--- src/rtl/jtag_bitbang_sched.sv ---
// jtag_bitbang_sched: two-source JTAG bit-bang arbiter, tagged FIFO and paced executor.
// Optional statistics counters are enabled with `define JTAG_SCHED_STATS_EN.
module jtag_bitbang_sched #(
    parameter int unsigned FIFO_DEPTH  = 4,
    parameter int unsigned HOLD_CYCLES = 2
) (
    input  logic       clk_i,
    input  logic       rst_ni,
    input  logic       enable_i,
    input  logic       req0_valid_i,
    output logic       req0_ready_o,
    input  logic [4:0] req0_cmd_i,
    input  logic       req0_lock_i,
    input  logic       req1_valid_i,
    output logic       req1_ready_o,
    input  logic [4:0] req1_cmd_i,
    input  logic       req1_lock_i,
    output logic       rsp_valid_o,
    input  logic       rsp_ready_i,
    output logic       rsp_tdo_o,
    output logic       rsp_id_o,
    output logic       jtag_tck_o,
    output logic       jtag_tms_o,
    output logic       jtag_tdi_o,
    output logic       jtag_trst_o,
    output logic       jtag_srst_o,
    output logic       blink_o,
    input  logic       jtag_tdo_i,
    output logic [1:0] owner_o
`ifdef JTAG_SCHED_STATS_EN
    ,
    output logic [15:0] tck_rise_cnt_o,
    output logic [7:0]  grant_switch_cnt_o
`endif
);

    localparam int unsigned PW = $clog2(FIFO_DEPTH);
    localparam int unsigned CW = PW + 1;
    localparam int unsigned HW = (HOLD_CYCLES > 1) ? $clog2(HOLD_CYCLES + 1) : 1;
    localparam logic [HW-1:0] HOLD_LD = HW'(HOLD_CYCLES);

    typedef enum logic [1:0] {A_IDLE = 2'b00, A_OWN0 = 2'b01, A_OWN1 = 2'b10} arb_e;
    typedef enum logic [1:0] {X_EXEC, X_HOLD, X_RSP} exe_e;

    arb_e            arb_q, arb_d;
    logic            rr_q, rr_d;
    exe_e            exe_q, exe_d;
    logic [HW-1:0]   hold_q, hold_d;
    logic [5:0]      mem_q [FIFO_DEPTH];
    logic [5:0]      mem_d [FIFO_DEPTH];
    logic [PW-1:0]   wr_q, wr_d, rd_q, rd_d;
    logic [CW-1:0]   cnt_q, cnt_d;
    logic [5:0]      pins_q, pins_d;
    logic            rsp_valid_q, rsp_valid_d;
    logic            rsp_tdo_q, rsp_tdo_d;
    logic            rsp_id_q, rsp_id_d;

    logic            full, push, pop, push_id;
    logic [4:0]      push_cmd;
    logic [5:0]      head;
    logic [1:0]      op;
    logic [2:0]      dat;

    assign full = (cnt_q == CW'(FIFO_DEPTH));
    assign head = mem_q[rd_q];
    assign op   = head[4:3];
    assign dat  = head[2:0];

    // Arbiter: grant from IDLE, accept from the owner, release when idle and unlocked.
    always_comb begin
        arb_d        = arb_q;
        rr_d         = rr_q;
        req0_ready_o = 1'b0;
        req1_ready_o = 1'b0;
        push         = 1'b0;
        push_id      = 1'b0;
        push_cmd     = req0_cmd_i;
        unique case (arb_q)
            A_IDLE: begin
                if (req0_valid_i && req1_valid_i) begin
                    arb_d = rr_q ? A_OWN1 : A_OWN0;
                end else if (req0_valid_i) begin
                    arb_d = A_OWN0;
                end else if (req1_valid_i) begin
                    arb_d = A_OWN1;
                end
            end
            A_OWN0: begin
                req0_ready_o = !full;
                push         = req0_valid_i && !full;
                if (!req0_valid_i && !req0_lock_i) begin
                    arb_d = A_IDLE;
                    rr_d  = 1'b1;
                end
            end
            A_OWN1: begin
                req1_ready_o = !full;
                push         = req1_valid_i && !full;
                push_id      = 1'b1;
                push_cmd     = req1_cmd_i;
                if (!req1_valid_i && !req1_lock_i) begin
                    arb_d = A_IDLE;
                    rr_d  = 1'b0;
                end
            end
            default: arb_d = A_IDLE;
        endcase
    end

    // FIFO bookkeeping: entries carry the requester id alongside the command.
    always_comb begin
        mem_d = mem_q;
        wr_d  = wr_q;
        rd_d  = rd_q;
        if (push) begin
            mem_d[wr_q] = {push_id, push_cmd};
            wr_d        = wr_q + 1'b1;
        end
        if (pop) begin
            rd_d = rd_q + 1'b1;
        end
        cnt_d = cnt_q + CW'(push) - CW'(pop);
    end

    // Executor: pop and apply commands, pace WRITEs, hold READ responses.
    always_comb begin
        exe_d       = exe_q;
        hold_d      = hold_q;
        pins_d      = pins_q;
        rsp_valid_d = rsp_valid_q;
        rsp_tdo_d   = rsp_tdo_q;
        rsp_id_d    = rsp_id_q;
        pop         = 1'b0;
        unique case (exe_q)
            X_EXEC: begin
                if (enable_i && cnt_q != '0) begin
                    pop = 1'b1;
                    unique case (op)
                        2'b00: begin
                            pins_d[5:3] = dat;
                            hold_d      = HOLD_LD;
                            if (HOLD_CYCLES != 0) begin
                                exe_d = X_HOLD;
                            end
                        end
                        2'b01: pins_d[2:1] = dat[1:0];
                        2'b10: pins_d[0] = dat[0];
                        2'b11: begin
                            rsp_valid_d = 1'b1;
                            rsp_tdo_d   = jtag_tdo_i;
                            rsp_id_d    = head[5];
                            exe_d       = X_RSP;
                        end
                    endcase
                end
            end
            X_HOLD: begin
                if (enable_i) begin
                    if (hold_q <= HW'(1)) begin
                        hold_d = '0;
                        exe_d  = X_EXEC;
                    end else begin
                        hold_d = hold_q - 1'b1;
                    end
                end
            end
            X_RSP: begin
                if (rsp_ready_i) begin
                    rsp_valid_d = 1'b0;
                    exe_d       = X_EXEC;
                end
            end
            default: exe_d = X_EXEC;
        endcase
    end

    // State, FIFO and pin registers.
    always_ff @(posedge clk_i or negedge rst_ni) begin
        if (!rst_ni) begin
            arb_q       <= A_IDLE;
            rr_q        <= 1'b0;
            exe_q       <= X_EXEC;
            hold_q      <= '0;
            wr_q        <= '0;
            rd_q        <= '0;
            cnt_q       <= '0;
            pins_q      <= '0;
            rsp_valid_q <= 1'b0;
            rsp_tdo_q   <= 1'b0;
            rsp_id_q    <= 1'b0;
            for (int i = 0; i < FIFO_DEPTH; i++) begin
                mem_q[i] <= '0;
            end
        end else begin
            arb_q       <= arb_d;
            rr_q        <= rr_d;
            exe_q       <= exe_d;
            hold_q      <= hold_d;
            wr_q        <= wr_d;
            rd_q        <= rd_d;
            cnt_q       <= cnt_d;
            pins_q      <= pins_d;
            rsp_valid_q <= rsp_valid_d;
            rsp_tdo_q   <= rsp_tdo_d;
            rsp_id_q    <= rsp_id_d;
            mem_q       <= mem_d;
        end
    end

    assign owner_o     = arb_q;
    assign jtag_tck_o  = pins_q[5];
    assign jtag_tms_o  = pins_q[4];
    assign jtag_tdi_o  = pins_q[3];
    assign jtag_trst_o = pins_q[2];
    assign jtag_srst_o = pins_q[1];
    assign blink_o     = pins_q[0];
    assign rsp_valid_o = rsp_valid_q;
    assign rsp_tdo_o   = rsp_tdo_q;
    assign rsp_id_o    = rsp_id_q;

`ifdef JTAG_SCHED_STATS_EN
    logic [15:0] tck_rise_q, tck_rise_d;
    logic [7:0]  gsw_q, gsw_d;
    logic [1:0]  prev_own_q, prev_own_d;

    // Saturating TCK-rise and owner-switch counters.
    always_comb begin
        tck_rise_d = tck_rise_q;
        gsw_d      = gsw_q;
        prev_own_d = prev_own_q;
        if (pop && op == 2'b00 && dat[2] && !pins_q[5] && tck_rise_q != 16'hFFFF) begin
            tck_rise_d = tck_rise_q + 16'd1;
        end
        if (arb_q == A_IDLE && arb_d != A_IDLE) begin
            prev_own_d = arb_d;
            if (arb_d != prev_own_q && gsw_q != 8'hFF) begin
                gsw_d = gsw_q + 8'd1;
            end
        end
    end

    // Statistics registers.
    always_ff @(posedge clk_i or negedge rst_ni) begin
        if (!rst_ni) begin
            tck_rise_q <= '0;
            gsw_q      <= '0;
            prev_own_q <= '0;
        end else begin
            tck_rise_q <= tck_rise_d;
            gsw_q      <= gsw_d;
            prev_own_q <= prev_own_d;
        end
    end

    assign tck_rise_cnt_o     = tck_rise_q;
    assign grant_switch_cnt_o = gsw_q;
`endif

endmodule

--- config.mk ---
export PLATFORM = ihp-sg13g2
export DESIGN_NAME = jtag_bitbang_sched
export DESIGN_NICKNAME = d
export VERILOG_FILES = /design/src/rtl/jtag_bitbang_sched.sv
export SDC_FILE = /design/constraint.sdc
export NUM_CORES = 1
export LEC_CHECK = 0
export ABC_AREA = 1
export BUFFER_PORTS_ARGS = -buffer_cell sg13g2_buf_2
export CAP_MARGIN = 10
export CORE_AREA = 18 18 113 116
export CTS_BUF_LIST = sg13g2_buf_4 sg13g2_buf_8
export CTS_CLUSTER_DIAMETER = 100
export DETAILED_ROUTE_END_ITERATION = 6
export DIE_AREA = 0 0 131 134
export GPL_TIMING_DRIVEN = 0
export PLACE_DENSITY = 0.68
export SYNTH_ARGS = -nofsm -noshare
export SYNTH_HDL_FRONTEND = slang
export SYNTH_SLANG_ARGS = --single-unit
--- constraint.sdc ---
create_clock -name clk_i -period 2.3 [get_ports clk_i]
set_clock_uncertainty 0.2 [all_clocks]
set_input_delay 0.345 -clock clk_i [delete_from_list [all_inputs] [get_ports clk_i]]
set_output_delay 0.345 -clock clk_i [all_outputs]
set_load 0.005 [all_outputs]
--- ihp-sg13g2_excerpts/config.mk ---
# Some lines of ihp-sg13g2/config.mk
# A value set with ?= is a default, which the design's own settings replace.
export DONT_USE_CELLS += \
sg13g2_lgcp_1 \
sg13g2_sighold \
sg13g2_slgcp_1 \
sg13g2_dfrbp_2
export IO_PLACER_V ?= Metal2
export IO_PLACER_H ?= Metal3
export MIN_ROUTING_LAYER    ?= Metal2
export MAX_ROUTING_LAYER    ?= Metal5
--- ihp-sg13g2_excerpts/tech.lef ---
# Some lines of ihp-sg13g2/lef/sg13g2_tech.lef
LAYER Metal1
  TYPE ROUTING ;
  DIRECTION HORIZONTAL ;
  PITCH 0.42 ;
  WIDTH 0.16 ;
END Metal1
LAYER Metal2
  TYPE ROUTING ;
  DIRECTION VERTICAL ;
  PITCH 0.48 ;
  WIDTH 0.20 ;
END Metal2
LAYER Metal3
  TYPE ROUTING ;
  DIRECTION HORIZONTAL ;
  PITCH 0.42 ;
  WIDTH 0.20 ;
END Metal3
LAYER Metal4
  TYPE ROUTING ;
  DIRECTION VERTICAL ;
  PITCH 0.48 ;
  WIDTH 0.20 ;
END Metal4
LAYER Metal5
  TYPE ROUTING ;
  DIRECTION HORIZONTAL ;
  PITCH 0.42 ;
  WIDTH 0.20 ;
END Metal5
# Some lines of ihp-sg13g2/lef/sg13g2_stdcell.lef
SITE CoreSite
  CLASS CORE ;
  SIZE 0.48 BY 3.78 ;
END CoreSite
--- ihp-sg13g2_excerpts/setRC.tcl ---
# Some lines of ihp-sg13g2/setRC.tcl
# kohm/um and pF/um, for estimates until the routed wires are extracted.
set_layer_rc -layer Metal2 -resistance 2.53519E-03 -capacitance 1.69121E-04
set_layer_rc -layer Metal3 -resistance 1.54329E-03 -capacitance 1.82832E-04
set_layer_rc -layer Metal4 -resistance 6.31424E-04 -capacitance 1.66454E-04
set_layer_rc -layer Metal5 -resistance 6.84051E-04 -capacitance 8.57431E-05
set_wire_rc -signal -resistance 2.07259E-03 -capacitance 1.73072E-04
set_wire_rc -clock -resistance 2.48603E-03 -capacitance 1.44812E-04
--- ihp-sg13g2_excerpts/cells.lib ---
/* Excerpt of the cell library that the flow read, with its values unchanged. Cells: for some kinds
   of gate, the type with the most total area after synthesis of the first run. Some cells of the
   worst setup path after layout of the first run are included. Delay tables are given for some arcs
   of that path. Other cells, attributes and tables are omitted. */
/* ihp-sg13g2/lib/sg13g2_stdcell_typ_1p20V_25C.lib */
library (sg13g2_stdcell_typ_1p20V_25C) {
  delay_model : table_lookup;
  capacitive_load_unit (1,pf);
  leakage_power_unit : "1pW";
  time_unit : "1ns";
  voltage_unit : "1V";
  input_threshold_pct_fall : 50;
  input_threshold_pct_rise : 50;
  nom_temperature : 25;
  nom_voltage : 1.2;
  output_threshold_pct_fall : 50;
  output_threshold_pct_rise : 50;
  slew_lower_threshold_pct_fall : 20;
  slew_lower_threshold_pct_rise : 20;
  slew_upper_threshold_pct_fall : 80;
  slew_upper_threshold_pct_rise : 80;
  operating_conditions (sg13g2_stdcell_typ_1p20V_25C) {
    process : 1;
    temperature : 25;
    voltage : 1.2;
  }
  lu_table_template (TIMING_DELAY_7x7ds1) {
    variable_1 : input_net_transition;
    variable_2 : total_output_net_capacitance;
  }
  cell (sg13g2_buf_1) {
    area : 7.2576;
    pin (X) {
      direction : "output";
      function : "A";
      timing () {
        related_pin : "A";
        timing_sense : positive_unate;
        timing_type : combinational;
        cell_rise (TIMING_DELAY_7x7ds1) {
          index_1 ("0.0186, 0.0966, 0.174, 0.3294, 0.6408, 1.263, 2.5074");
          index_2 ("0.001, 0.0234, 0.039, 0.0648, 0.108, 0.18, 0.3");
          values ( \
            "0.0497009, 0.115315, 0.158891, 0.230819, 0.350969, 0.551218, 0.884669", \
            "0.0829743, 0.149228, 0.192875, 0.26469, 0.385024, 0.585176, 0.91895", \
            "0.103788, 0.170779, 0.214343, 0.286279, 0.406452, 0.606907, 0.940268", \
            "0.132908, 0.202704, 0.246186, 0.317797, 0.437829, 0.63809, 0.971759", \
            "0.172056, 0.249008, 0.292117, 0.363637, 0.483223, 0.683356, 1.01661", \
            "0.224761, 0.315172, 0.358203, 0.429152, 0.5489, 0.747993, 1.08054", \
            "0.295565, 0.406667, 0.45348, 0.525325, 0.64542, 0.845755, 1.1786" \
          );
        }
      }
    }
    pin (A) {
      direction : "input";
      capacitance : 0.00226339;
      rise_capacitance : 0.00229273;
      fall_capacitance : 0.00223405;
    }
  }
  cell (sg13g2_dfrbpq_1) {
    area : 48.9888;
    cell_leakage_power : 510.516;
    pin (Q) {
      direction : "output";
      function : "IQ";
    }
    pin (CLK) {
      direction : "input";
      capacitance : 0.00276968;
      rise_capacitance : 0.00296935;
      fall_capacitance : 0.00253673;
    }
    pin (D) {
      direction : "input";
      capacitance : 0.00141962;
      rise_capacitance : 0.00140953;
      fall_capacitance : 0.00142972;
    }
    pin (RESET_B) {
      direction : "input";
      capacitance : 0.00508666;
      rise_capacitance : 0.00509659;
      fall_capacitance : 0.00507838;
    }
    ff (IQ,IQN) {
      clear : "RESET_B'";
      clocked_on : "CLK";
      next_state : "D";
    }
  }
  cell (sg13g2_inv_2) {
    area : 7.2576;
    pin (Y) {
      direction : "output";
      function : "!(A)";
      timing () {
        related_pin : "A";
        timing_sense : negative_unate;
        timing_type : combinational;
        cell_rise (TIMING_DELAY_7x7ds1) {
          index_1 ("0.0186, 0.0966, 0.174, 0.3294, 0.6408, 1.263, 2.5074");
          index_2 ("0.001, 0.0468, 0.078, 0.1296, 0.216, 0.36, 0.6");
          values ( \
            "0.0178818, 0.0843021, 0.127549, 0.198992, 0.318416, 0.517816, 0.849262", \
            "0.0336635, 0.126716, 0.171697, 0.243441, 0.362913, 0.562381, 0.893961", \
            "0.0413265, 0.160105, 0.210484, 0.285225, 0.40538, 0.604393, 0.936297", \
            "0.0504743, 0.212087, 0.275556, 0.362528, 0.490817, 0.692684, 1.02415", \
            "0.0607632, 0.287058, 0.372857, 0.486796, 0.641531, 0.862875, 1.20346", \
            "0.0707555, 0.383972, 0.507, 0.661913, 0.86813, 1.14253, 1.5285", \
            "0.0768273, 0.504002, 0.678295, 0.903117, 1.18919, 1.56176, 2.05379" \
          );
        }
      }
    }
    pin (A) {
      direction : "input";
      capacitance : 0.00567488;
      rise_capacitance : 0.0057764;
      fall_capacitance : 0.00557335;
    }
  }
  cell (sg13g2_mux2_1) {
    area : 18.144;
    cell_leakage_power : 246.339;
    pin (X) {
      direction : "output";
      function : "(!S*A0)+(S*A1)";
    }
    pin (A0) {
      direction : "input";
      capacitance : 0.00278055;
      rise_capacitance : 0.00282301;
      fall_capacitance : 0.00273808;
    }
    pin (A1) {
      direction : "input";
      capacitance : 0.00288461;
      rise_capacitance : 0.0029269;
      fall_capacitance : 0.00284232;
    }
    pin (S) {
      direction : "input";
      capacitance : 0.00505031;
      rise_capacitance : 0.00509659;
      fall_capacitance : 0.00500403;
    }
  }
  cell (sg13g2_nand2_1) {
    area : 7.2576;
    cell_leakage_power : 81.2456;
    pin (Y) {
      direction : "output";
      function : "!(A*B)";
    }
    pin (A) {
      direction : "input";
      capacitance : 0.00288593;
      rise_capacitance : 0.00292764;
      fall_capacitance : 0.00284422;
    }
    pin (B) {
      direction : "input";
      capacitance : 0.00297812;
      rise_capacitance : 0.00309603;
      fall_capacitance : 0.0028602;
    }
  }
}
Cells and area after synthesis of the first run, for the excerpt's cell types

Cells by type:

| library cell                  | count | area (um^2) |
|---|---|---|
| dfrbpq_1                      | 47    | 2302.5 |
| mux2_1                        | 20    | 362.9 |
| nand2_1                       | 48    | 348.4 |
| inv_2                         | 2     | 14.5 |
| buf_1                         | 1     | 7.3 |
| types not in the excerpt (20) | 124   | 1137.5 |
| all cells                     | 242   | 4173.0 |

Cell delays on the worst setup path of the routed design of the first run

Loads are pin plus wire capacitance. Wire resistance can move a delay away from a plain table lookup.

Path kind: register to register
Launch clock arrival: 0.2281 ns

Arcs:

| library cell | pins   | edges      | input wire delay (ns) | input slew (ns) | fanout | output load (pF) | arc delay (ns) | arrival at the output (ns) |
|---|---|---|---|---|---|---|---|---|
| dfrbpq_1     | CLK->Q | rise->fall | 0.0000                | 0.0419          | 5      | 0.0253           | 0.2244         | 0.4525 |
| inv_2        | A->Y   | fall->rise | 0.0004                | 0.0835          | 4      | 0.0221           | 0.0717         | 0.5246 |
| buf_8        | A->X   | rise->rise | 0.0001                | 0.0615          | 3      | 0.0158           | 0.0825         | 0.6072 |
| buf_1        | A->X   | rise->rise | 0.0000                | 0.0232          | 8      | 0.0444           | 0.1755         | 0.7828 |
| nand2_1      | A->Y   | rise->fall | 0.0002                | 0.1854          | 1      | 0.0040           | 0.0854         | 0.8684 |
| nand3_1      | A->Y   | fall->rise | 0.0000                | 0.0622          | 1      | 0.0039           | 0.0486         | 0.9171 |
| nand2_1      | A->Y   | rise->fall | 0.0000                | 0.0587          | 2      | 0.0097           | 0.0821         | 0.9992 |
| inv_1        | A->Y   | fall->rise | 0.0002                | 0.0706          | 3      | 0.0116           | 0.0712         | 1.0706 |
| nand2_1      | B->Y   | rise->fall | 0.0000                | 0.0623          | 2      | 0.0080           | 0.0799         | 1.1505 |
| nor2_1       | B->Y   | fall->rise | 0.0001                | 0.0606          | 4      | 0.0226           | 0.1820         | 1.3326 |
| mux2_1       | S->X   | rise->fall | 0.0002                | 0.2028          | 1      | 0.0045           | 0.2092         | 1.5420 |

Arrival time: 1.5420 ns
Data required time: 2.2140 ns
Path slack: 0.6719 ns

==> results of run 1 <==
[per-stage QoR]
step	power (mW)	std cells	hold WS (ns)	cell area, sq um	setup slack, ns
3_3_place_gp	2.79	273	0.0761	4450	0.720
5_1_grt	3.35	297	0.0339	4690	0.498
6_report	3.14	297	0.0573	4690	0.672
2_1_floorplan	2.53	242	0.0676	4170	0.952
3_5_place_dp	2.84	287	0.0801	4560	0.680
4_1_cts	3.16	297	0.0464	4690	0.637
[metal layers]
metal | vias up | wire length, microns | track usage [%]
Metal5 | - | 0 | 0
Metal4 | 0 | 81 | 0
Metal3 | 12 | 3010 | 9.11
Metal2 | 798 | 3790 | 14.8
Metal1 | 944 | - | -
[kinds of logic after synthesis]
| logic type | count (synthesis) |
|---|---|
| buf+inv | 30 |
| simple gates | 94 |
| xor+xnor | 9 |
| flops | 47 |
| compound gates | 42 |
| mux | 20 |
[cell type report]
type / instances / share of cell area, %
Buffer: 3 / 0.967
Timing Repair Buffer: 45 / 8.16
Clock buffer: 9 / 2.78
Multi-Input combinational cell: 165 / 35.7
Inverter: 27 / 3.21
Sequential cell: 47 / 49.1
Clock inverter: 1 / 0.116
[placed cells by master (no fill, tap or decap), types with 5 or more instances in the layout]
cell / instances
nor2_1: 15
dfrbpq_1: 47
nand2_2: 5
inv_1: 26
buf_4: 10
nand2_1: 48
nand3_1: 8
o21ai_1: 23
a21oi_1: 14
xnor2_1: 8
nand2b_1: 5
buf_1: 15
buf_2: 31
mux2_1: 20
[worst paths after layout]
check | slack [ns] | from | cells past startpoint | to
worst max-delay path | 0.67 | rd_q[0] | 10 | rsp_id_o
worst min-delay path | 0.06 | rsp_ready_i | 2 | exe_q[1]
worst max register to register | 0.67 | rd_q[0] | 10 | rsp_id_o
worst min register to register | 0.09 | pins_q[4] | 2 | pins_q[4]
max in group asynchronous | 1.10 | rst_ni | 4 | mem_q[12]
min in group asynchronous | 0.24 | rst_ni | 2 | rsp_valid_o
[power by group through the flow]
stage | Clock [mW] | Sequential, mW | Combinational, mW
global route | 0.360 | 1.84 | 1.16
CTS | 0.328 | 1.80 | 1.03
finish | 0.317 | 1.80 | 1.02
floorplan | 0 | 1.78 | 0.752
global placement | 0 | 1.81 | 0.979
detailed placement | 0 | 1.81 | 1.03
[worst reg2reg max path, delay by kind of cell (launching register included)]
kind / cells / stage delay (ns)
AND/OR/NAND/NOR: 5 / 0.48
buffers and inverters: 4 / 0.40
flip-flops: 1 / 0.22
multiplexers: 1 / 0.21
[flip-flops by register name, indices dropped and copies added (netlist names)]
signal,cells
cnt_q,3
exe_q,2
pins_q,6
rd_q,2
rr_q,1
owner_o,2
mem_q,24
hold_q,2
rsp_id_o,1
rsp_tdo_o,1
wr_q,2
rsp_valid_o,1
==> metrics.txt, run 1 <==
# TYPE chip_impl_metric gauge
chip_impl_info{name="clock-root-buffer",value="buf_4"} 1
chip_impl_info{name="synth_top_cells_by_area",value="dfrbpq_1 (55%), mux2_1 (8.7%), nand2_1 (8.3%), o21ai_1 (5.0%), inv_1 (3.3%)"} 1
chip_impl_metric{name="final_layout_size_suffix_gt1_share",unit="%"} 18.9
chip_impl_metric{name="sequentialPowerShare",unit="%"} 57.4
chip_impl_metric{name="antenna_cells_inserted",unit=""} 0
chip_impl_metric{name="grt_pass1_wl",unit="mm"} 11.0
chip_impl_info{name="ys_dominant_reg_cell",value="dfrbpq_1"} 1
chip_impl_info{name="synth_comb_area_leader",value="simple AND/OR/NAND/NOR gates"} 1
chip_impl_metric{name="number_of_max_fanout_violations_in_the_final_report",unit=""} 0
chip_impl_metric{name="final.fill_count",unit=""} 514
chip_impl_info{name="worstSetupEndpointType",value="register"} 1
chip_impl_metric{name="clock_power_share",unit="%"} 10.1
chip_impl_metric{name="synth_seq_cells",unit=""} 47
chip_impl_metric{name="crit_required",unit="ns"} 2.21
chip_impl_metric{name="cts.htree.levels",unit=""} 3
chip_impl_metric{name="postSynthCellCount",unit=""} 242
chip_impl_info{name="synth_top_cells_by_count",value="nand2_1 (48), dfrbpq_1 (47), inv_1 (25)"} 1
chip_impl_info{name="startpoint_type",value="register"} 1
chip_impl_metric{name="yosys.area.top_type_share",unit="%"} 55.2
chip_impl_metric{name="max-slew-margin-rel",unit="%"} 85.0
chip_impl_metric{name="dieWidth",unit="microns"} 131
chip_impl_metric{name="postRouteAntennaNets",unit=""} 0
chip_impl_metric{name="number_of_global_route_vias_before_repair",unit=""} 1829
chip_impl_metric{name="numPortBuffers",unit=""} 31
chip_impl_metric{name="ctsHoldBuffers",unit=""} 0
chip_impl_metric{name="avgSynthCellArea",unit="sq um"} 17.2
chip_impl_metric{name="synth_simple_gate_area_share",unit="%"} 18.9
chip_impl_metric{name="synth_area",unit="sq um"} 4170
chip_impl_info{name="synth_most_common_cell",value="nand2_1"} 1
chip_impl_metric{name="dp.final_hpwl",unit="mm"} 5.26
chip_impl_info{name="synth_largest_area_cell",value="dfrbpq_1"} 1
chip_impl_metric{name="yosysWarnings",unit=""} 1
chip_impl_metric{name="irDropWorstVdd",unit="mV"} 5.26
chip_impl_metric{name="power.internal",unit="mW"} 2.26
chip_impl_metric{name="critical_path.max_fanout",unit=""} 8
chip_impl_metric{name="leakagePower",unit="nW"} 287
chip_impl_metric{name="synth_xor_xnor_area_share",unit="%"} 3.13
chip_impl_metric{name="die_h",unit="microns"} 134
chip_impl_metric{name="initial_utilization",unit="%"} 46.7
chip_impl_metric{name="totalWireLength",unit="mm"} 6.88
chip_impl_metric{name="peak_clock_frequency_supported_by_timing",unit="MHz"} 614
chip_impl_metric{name="path_clk_slew",unit="ns"} 0.04
chip_impl_metric{name="multi_input_comb_area",unit="sq um"} 1670
chip_impl_metric{name="synthDistinctLibCells",unit=""} 25
chip_impl_metric{name="tap_cells",unit=""} 0
chip_impl_metric{name="vias_per_cell",unit=""} 5.91
chip_impl_info{name="status",value="complete, no violations"} 1
chip_impl_metric{name="syn2layout_area_growth",unit="%"} 12.4
chip_impl_metric{name="finalSetupTns",unit="ns"} 0
chip_impl_metric{name="final.period_utilization",unit="%"} 70.8
chip_impl_metric{name="postSynthNetCount",unit=""} 261
chip_impl_metric{name="sw_frac_of_total",unit="%"} 27.8
chip_impl_metric{name="number_of_max_slew_violations_in_the_final_report",unit=""} 0
chip_impl_metric{name="grt.overflow.total",unit=""} 0
chip_impl_metric{name="grt_start_max_net_pins",unit=""} 9
chip_impl_metric{name="synth-compound-area-share",unit="%"} 9.43
chip_impl_metric{name="comb_power_share",unit="%"} 32.5
chip_impl_metric{name="tritoncts.num_buffers",unit=""} 9
chip_impl_metric{name="route.detailed.wl_per_inst",unit="microns"} 23.2
chip_impl_metric{name="setup_viol",unit=""} 0
chip_impl_info{name="path_class",value="register to register"} 1
chip_impl_metric{name="post-route-util",unit="%"} 52.5
chip_impl_info{name="worst_hold_path_type",value="input port to register"} 1
chip_impl_metric{name="power_density",unit="nW/um^2"} 669
chip_impl_metric{name="sequential_standard_cell_area",unit="sq um"} 2300
chip_impl_metric{name="timing.critical_path.arrival",unit="ns"} 1.54
chip_impl_metric{name="grtUsageTotal",unit="%"} 5.78
chip_impl_metric{name="p_switching",unit="uW"} 873
chip_impl_metric{name="timing_worst_slew_pin_value",unit="ns"} 0.377
chip_impl_metric{name="hold_viol_final",unit=""} 0
chip_impl_metric{name="detail_route.iter0.violations",unit=""} 62
chip_impl_metric{name="1st_pass_router_iterations",unit=""} 4
chip_impl_metric{name="cts.sinks",unit=""} 47
chip_impl_metric{name="drv_cap",unit=""} 0
chip_impl_info{name="cpMostUsedCell",value="nand2_1"} 1
chip_impl_info{name="cts_tree",value="built"} 1
chip_impl_metric{name="gpl.final_weighted_congestion",unit=""} 0.466
chip_impl_metric{name="drc_errors",unit=""} 0
chip_impl_info{name="critical_path_top_delay_cell",value="dfrbpq_1"} 1
chip_impl_metric{name="sequential_area_share_after_synthesis",unit="%"} 55.2
chip_impl_metric{name="vias",unit=""} 1754
chip_impl_info{name="timing.critical_path.max_delay_family",value="simple AND/OR/NAND/NOR gates"} 1
chip_impl_metric{name="number_of_placement_rows",unit=""} 25
chip_impl_metric{name="cts.repair_timing.setup_buffer_count",unit=""} 0
chip_impl_metric{name="clk_latency",unit="ns"} 0.23
chip_impl_metric{name="clockBufferDepth",unit=""} 2
chip_impl_metric{name="design.core.area",unit="sq um"} 8940
chip_impl_metric{name="initial_antenna_violation_count",unit=""} 0
chip_impl_info{name="critical_path.cell_chain",value="inv_2 > buf_8 > buf_1 > nand2_1 > nand3_1 > nand2_1 > inv_1 > nand2_1 > nor2_1 > mux2_1"} 1
chip_impl_metric{name="yosys-mux-area-fraction",unit="%"} 8.70
chip_impl_metric{name="finalNetCount",unit=""} 317
chip_impl_metric{name="worst_path_bufs_invs",unit=""} 4
chip_impl_metric{name="cp_slowest_stage_delay",unit="ns"} 0.22
chip_impl_info{name="rsz0062_at_grt",value="no"} 1
chip_impl_metric{name="cts_resized",unit=""} 0
chip_impl_metric{name="die-area",unit="sq um"} 17600
chip_impl_metric{name="final_period_demand_of_the_worst_path",unit="ns"} 1.63
chip_impl_metric{name="ios",unit=""} 32
Power figures use the tool's default switching activity.
==> run 2: changes to the inputs <==
--- a/config.mk
+++ b/config.mk
@@ -14,7 +14,7 @@
 export DETAILED_ROUTE_END_ITERATION = 6
 export DIE_AREA = 0 0 131 134
 export GPL_TIMING_DRIVEN = 0
-export PLACE_DENSITY = 0.68
+export PLACE_DENSITY = 0.71
 export SYNTH_ARGS = -nofsm -noshare
 export SYNTH_HDL_FRONTEND = slang
 export SYNTH_SLANG_ARGS = --single-unit
==> constraint.sdc (replaced) <==
create_clock -name clk_i -period 1.3 [get_ports clk_i]
set_clock_uncertainty 0.2 [all_clocks]
set_input_delay 0.195 -clock clk_i [delete_from_list [all_inputs] [get_ports clk_i]]
set_output_delay 0.195 -clock clk_i [all_outputs]
set_load 0.005 [all_outputs]
==> metrics.txt, run 2 (same netlist as run 1, synthesis figures left out) <==
# TYPE chip_impl_metric gauge
chip_impl_metric{name="cts.sinks",unit=""} 47
chip_impl_metric{name="grt_pass1_wl",unit="mm"} 11.4
chip_impl_metric{name="hold_viol_final",unit=""} 0
chip_impl_metric{name="fin_cells",unit=""} 349
chip_impl_metric{name="1st_pass_router_iterations",unit=""} 4
chip_impl_info{name="startpoint_type",value="register"} 1
chip_impl_info{name="critical_path_top_delay_cell",value="dfrbpq_2"} 1
chip_impl_metric{name="peak_clock_frequency_supported_by_timing",unit="MHz"} 748
chip_impl_metric{name="initial_utilization",unit="%"} 46.7
chip_impl_info{name="clock-root-buffer",value="buf_4"} 1
chip_impl_metric{name="syn2layout_area_growth",unit="%"} 30.7
chip_impl_metric{name="grt.overflow.total",unit=""} 0
chip_impl_metric{name="final.fill_count",unit=""} 446
chip_impl_info{name="rsz0062_at_grt",value="yes"} 1
chip_impl_metric{name="tap_cells",unit=""} 0
chip_impl_metric{name="postRouteAntennaNets",unit=""} 0
chip_impl_info{name="cts_tree",value="built"} 1
chip_impl_metric{name="design.core.area",unit="sq um"} 8940
chip_impl_metric{name="gr-usage-metal3",unit="%"} 9.35
chip_impl_metric{name="multi_input_comb_area",unit="sq um"} 1740
chip_impl_metric{name="tritoncts.num_buffers",unit=""} 9
chip_impl_info{name="max_flop_register",value="mem_q"} 1
chip_impl_metric{name="crit_required",unit="ns"} 1.21
chip_impl_metric{name="totalWireLength",unit="mm"} 7.55
chip_impl_metric{name="gpl.final_weighted_congestion",unit=""} 0.499
chip_impl_metric{name="preCtsSetupSlack",unit="ns"} -0.303
chip_impl_metric{name="grtUsagemetal2",unit="%"} 15.4
chip_impl_info{name="most_frequent_standard_cell_in_the_layout_excluding_fill_and_tap_cells",value="buf_1"} 1
chip_impl_metric{name="numPortBuffers",unit=""} 31
chip_impl_metric{name="power_density",unit="nW/um^2"} 1180
chip_impl_metric{name="critical_path.max_fanout",unit=""} 8
chip_impl_metric{name="number_of_placement_rows",unit=""} 25
chip_impl_info{name="worstSetupEndpointType",value="register"} 1
chip_impl_info{name="timing.critical_path.max_delay_family",value="simple AND/OR/NAND/NOR gates"} 1
chip_impl_info{name="status",value="finished, violations left"} 1
chip_impl_metric{name="worst_hold_slack",unit="ns"} 0.0336
chip_impl_metric{name="irDropWorstVdd",unit="mV"} 10.4
chip_impl_metric{name="cts.htree.levels",unit=""} 3
chip_impl_metric{name="finalPower",unit="mW"} 6.44
chip_impl_metric{name="finalNetCount",unit=""} 369
chip_impl_info{name="top_regs",value="mem_q x24, pins_q x6, cnt_q x3"} 1
chip_impl_metric{name="place_area",unit="sq um"} 4560
chip_impl_metric{name="dieWidth",unit="microns"} 131
chip_impl_metric{name="vias",unit=""} 1902
chip_impl_metric{name="initial_antenna_violation_count",unit=""} 0
chip_impl_metric{name="leakagePower",unit="nW"} 257
chip_impl_metric{name="drv_cap",unit=""} 0
chip_impl_metric{name="die_h",unit="microns"} 134
chip_impl_metric{name="number_of_global_route_vias_before_repair",unit=""} 1910
chip_impl_metric{name="timing_worst_slew_pin_value",unit="ns"} 0.235
chip_impl_info{name="startpoint_of_the_most_critical_setup_path",value="owner_o[1]"} 1
chip_impl_metric{name="antenna_cells_inserted",unit=""} 0
chip_impl_metric{name="die-area",unit="sq um"} 17600
chip_impl_info{name="critical_path.cell_chain",value="buf_8 > nand2_2 > nand2_1 > nand2_1 > nand2_2 > buf_1 > nor3_2 > buf_8 > mux2_1"} 1
chip_impl_metric{name="grt_start_max_net_pins",unit=""} 9
chip_impl_info{name="path_class",value="register to register"} 1
chip_impl_metric{name="max_ffs_per_register",unit=""} 24
chip_impl_metric{name="final.period_utilization",unit="%"} 103
chip_impl_metric{name="number_of_max_fanout_violations_in_the_final_report",unit=""} 0
chip_impl_metric{name="sequential_standard_cell_area",unit="sq um"} 2320
chip_impl_metric{name="detail_route.iter0.violations",unit=""} 109
chip_impl_metric{name="route.detailed.wl_per_inst",unit="microns"} 21.6
chip_impl_info{name="top_usage_layer",value="Metal2"} 1
chip_impl_metric{name="vias_per_cell",unit=""} 5.45
chip_impl_metric{name="dp.final_hpwl",unit="mm"} 5.22
chip_impl_metric{name="final_layout_size_suffix_gt1_share",unit="%"} 28.9
chip_impl_metric{name="path_clk_slew",unit="ns"} 0.05
chip_impl_metric{name="ios",unit=""} 32
chip_impl_metric{name="cp_slowest_stage_delay",unit="ns"} 0.20
chip_impl_metric{name="drc_errors",unit=""} 0
chip_impl_metric{name="final_period_demand_of_the_worst_path",unit="ns"} 1.34
chip_impl_metric{name="setup_ws",unit="ns"} -0.0362
chip_impl_info{name="origin_of_the_critical_flop_to_flop_path",value="owner_o[1]"} 1
chip_impl_metric{name="place_inst",unit=""} 288
chip_impl_metric{name="worst_path_bufs_invs",unit=""} 3
chip_impl_metric{name="clockBufferDepth",unit=""} 2
chip_impl_metric{name="grtUsageTotal",unit="%"} 5.98
chip_impl_metric{name="timing.critical_path.arrival",unit="ns"} 1.25
chip_impl_info{name="violations",value="negative setup slack"} 1
chip_impl_metric{name="finish.instance_area",unit="sq um"} 5460
chip_impl_metric{name="number_of_max_slew_violations_in_the_final_report",unit=""} 0
chip_impl_metric{name="use_metal4",unit="%"} 0
chip_impl_info{name="hold_startpoint",value="req0_valid_i"} 1
chip_impl_metric{name="max-slew-margin-rel",unit="%"} 90.6
chip_impl_metric{name="post-route-util",unit="%"} 61.1
chip_impl_info{name="most-common-layout-cells",value="buf_1 (46), dfrbpq_1 (39), buf_2 (36)"} 1
chip_impl_metric{name="clk_latency",unit="ns"} 0.23
chip_impl_metric{name="setup_viol",unit=""} 15
chip_impl_info{name="worst_hold_path_type",value="input port to register"} 1
chip_impl_metric{name="finalSetupTns",unit="ns"} -0.295
-- run 2: cell count changes in the layout (fill, tap and decap cells not counted), sizes merged --
| cell | delta |
|---|---|
| dlygate4sd3 | +4 |
| buf | +48 |
-- run 2: layout make-up --
type	instances	share of cell area, %
flip-flops and latches	47	42.5
multi-input cells	165	31.9
plain buffers	3	1.30
clock buffers	9	2.39
inverters	27	2.99
clock inverters	1	0.0998
repair buffers	97	18.9
-- run 2: repair_timing --
| action | in CTS | in global routing |
|---|---|---|
| endpoints found under the setup margin | 41 | 39 |
| hold endpoints to repair | 4 | 0 |
| setup buffers | 24 | 25 |
| pin swaps | 12 | 18 |
| hold buffers | 4 | 0 |
| gates resized for setup | 39 | 26 |
-- run 2: power breakdown --
part / internal, mW / switching, mW / total [mW]
combinational: 1.43 / 1.24 / 2.67
sequential: 2.93 / 0.279 / 3.21
clock: 0.257 / 0.297 / 0.554
-- run 2: final timing paths --
| kind | to | slack (ns) | cells past startpoint |
|---|---|---|---|
| worst max-delay path | mem_q[16] | -0.04 | 9 |
| worst min-delay path | owner_o[0] | 0.03 | 3 |
| worst max register to register | mem_q[16] | -0.04 | 9 |
| worst min register to register | pins_q[2] | 0.09 | 2 |
| max in group asynchronous | mem_q[16] | 0.40 | 4 |
| min in group asynchronous | cnt_q[1] | 0.28 | 3 |
-- run 2: per-layer routing --
metal	vias up	wire length [microns]
Metal1	1050	-
Metal4	2	96
Metal3	29	3160
Metal2	821	4290
Metal5	-	4
-- run 2: tightest hold or removal path: cells and delay by family --
kind	cells	cell delay [ns]
buffers and inverters	1	0.07
AOI/OAI and AO/OA	2	0.14
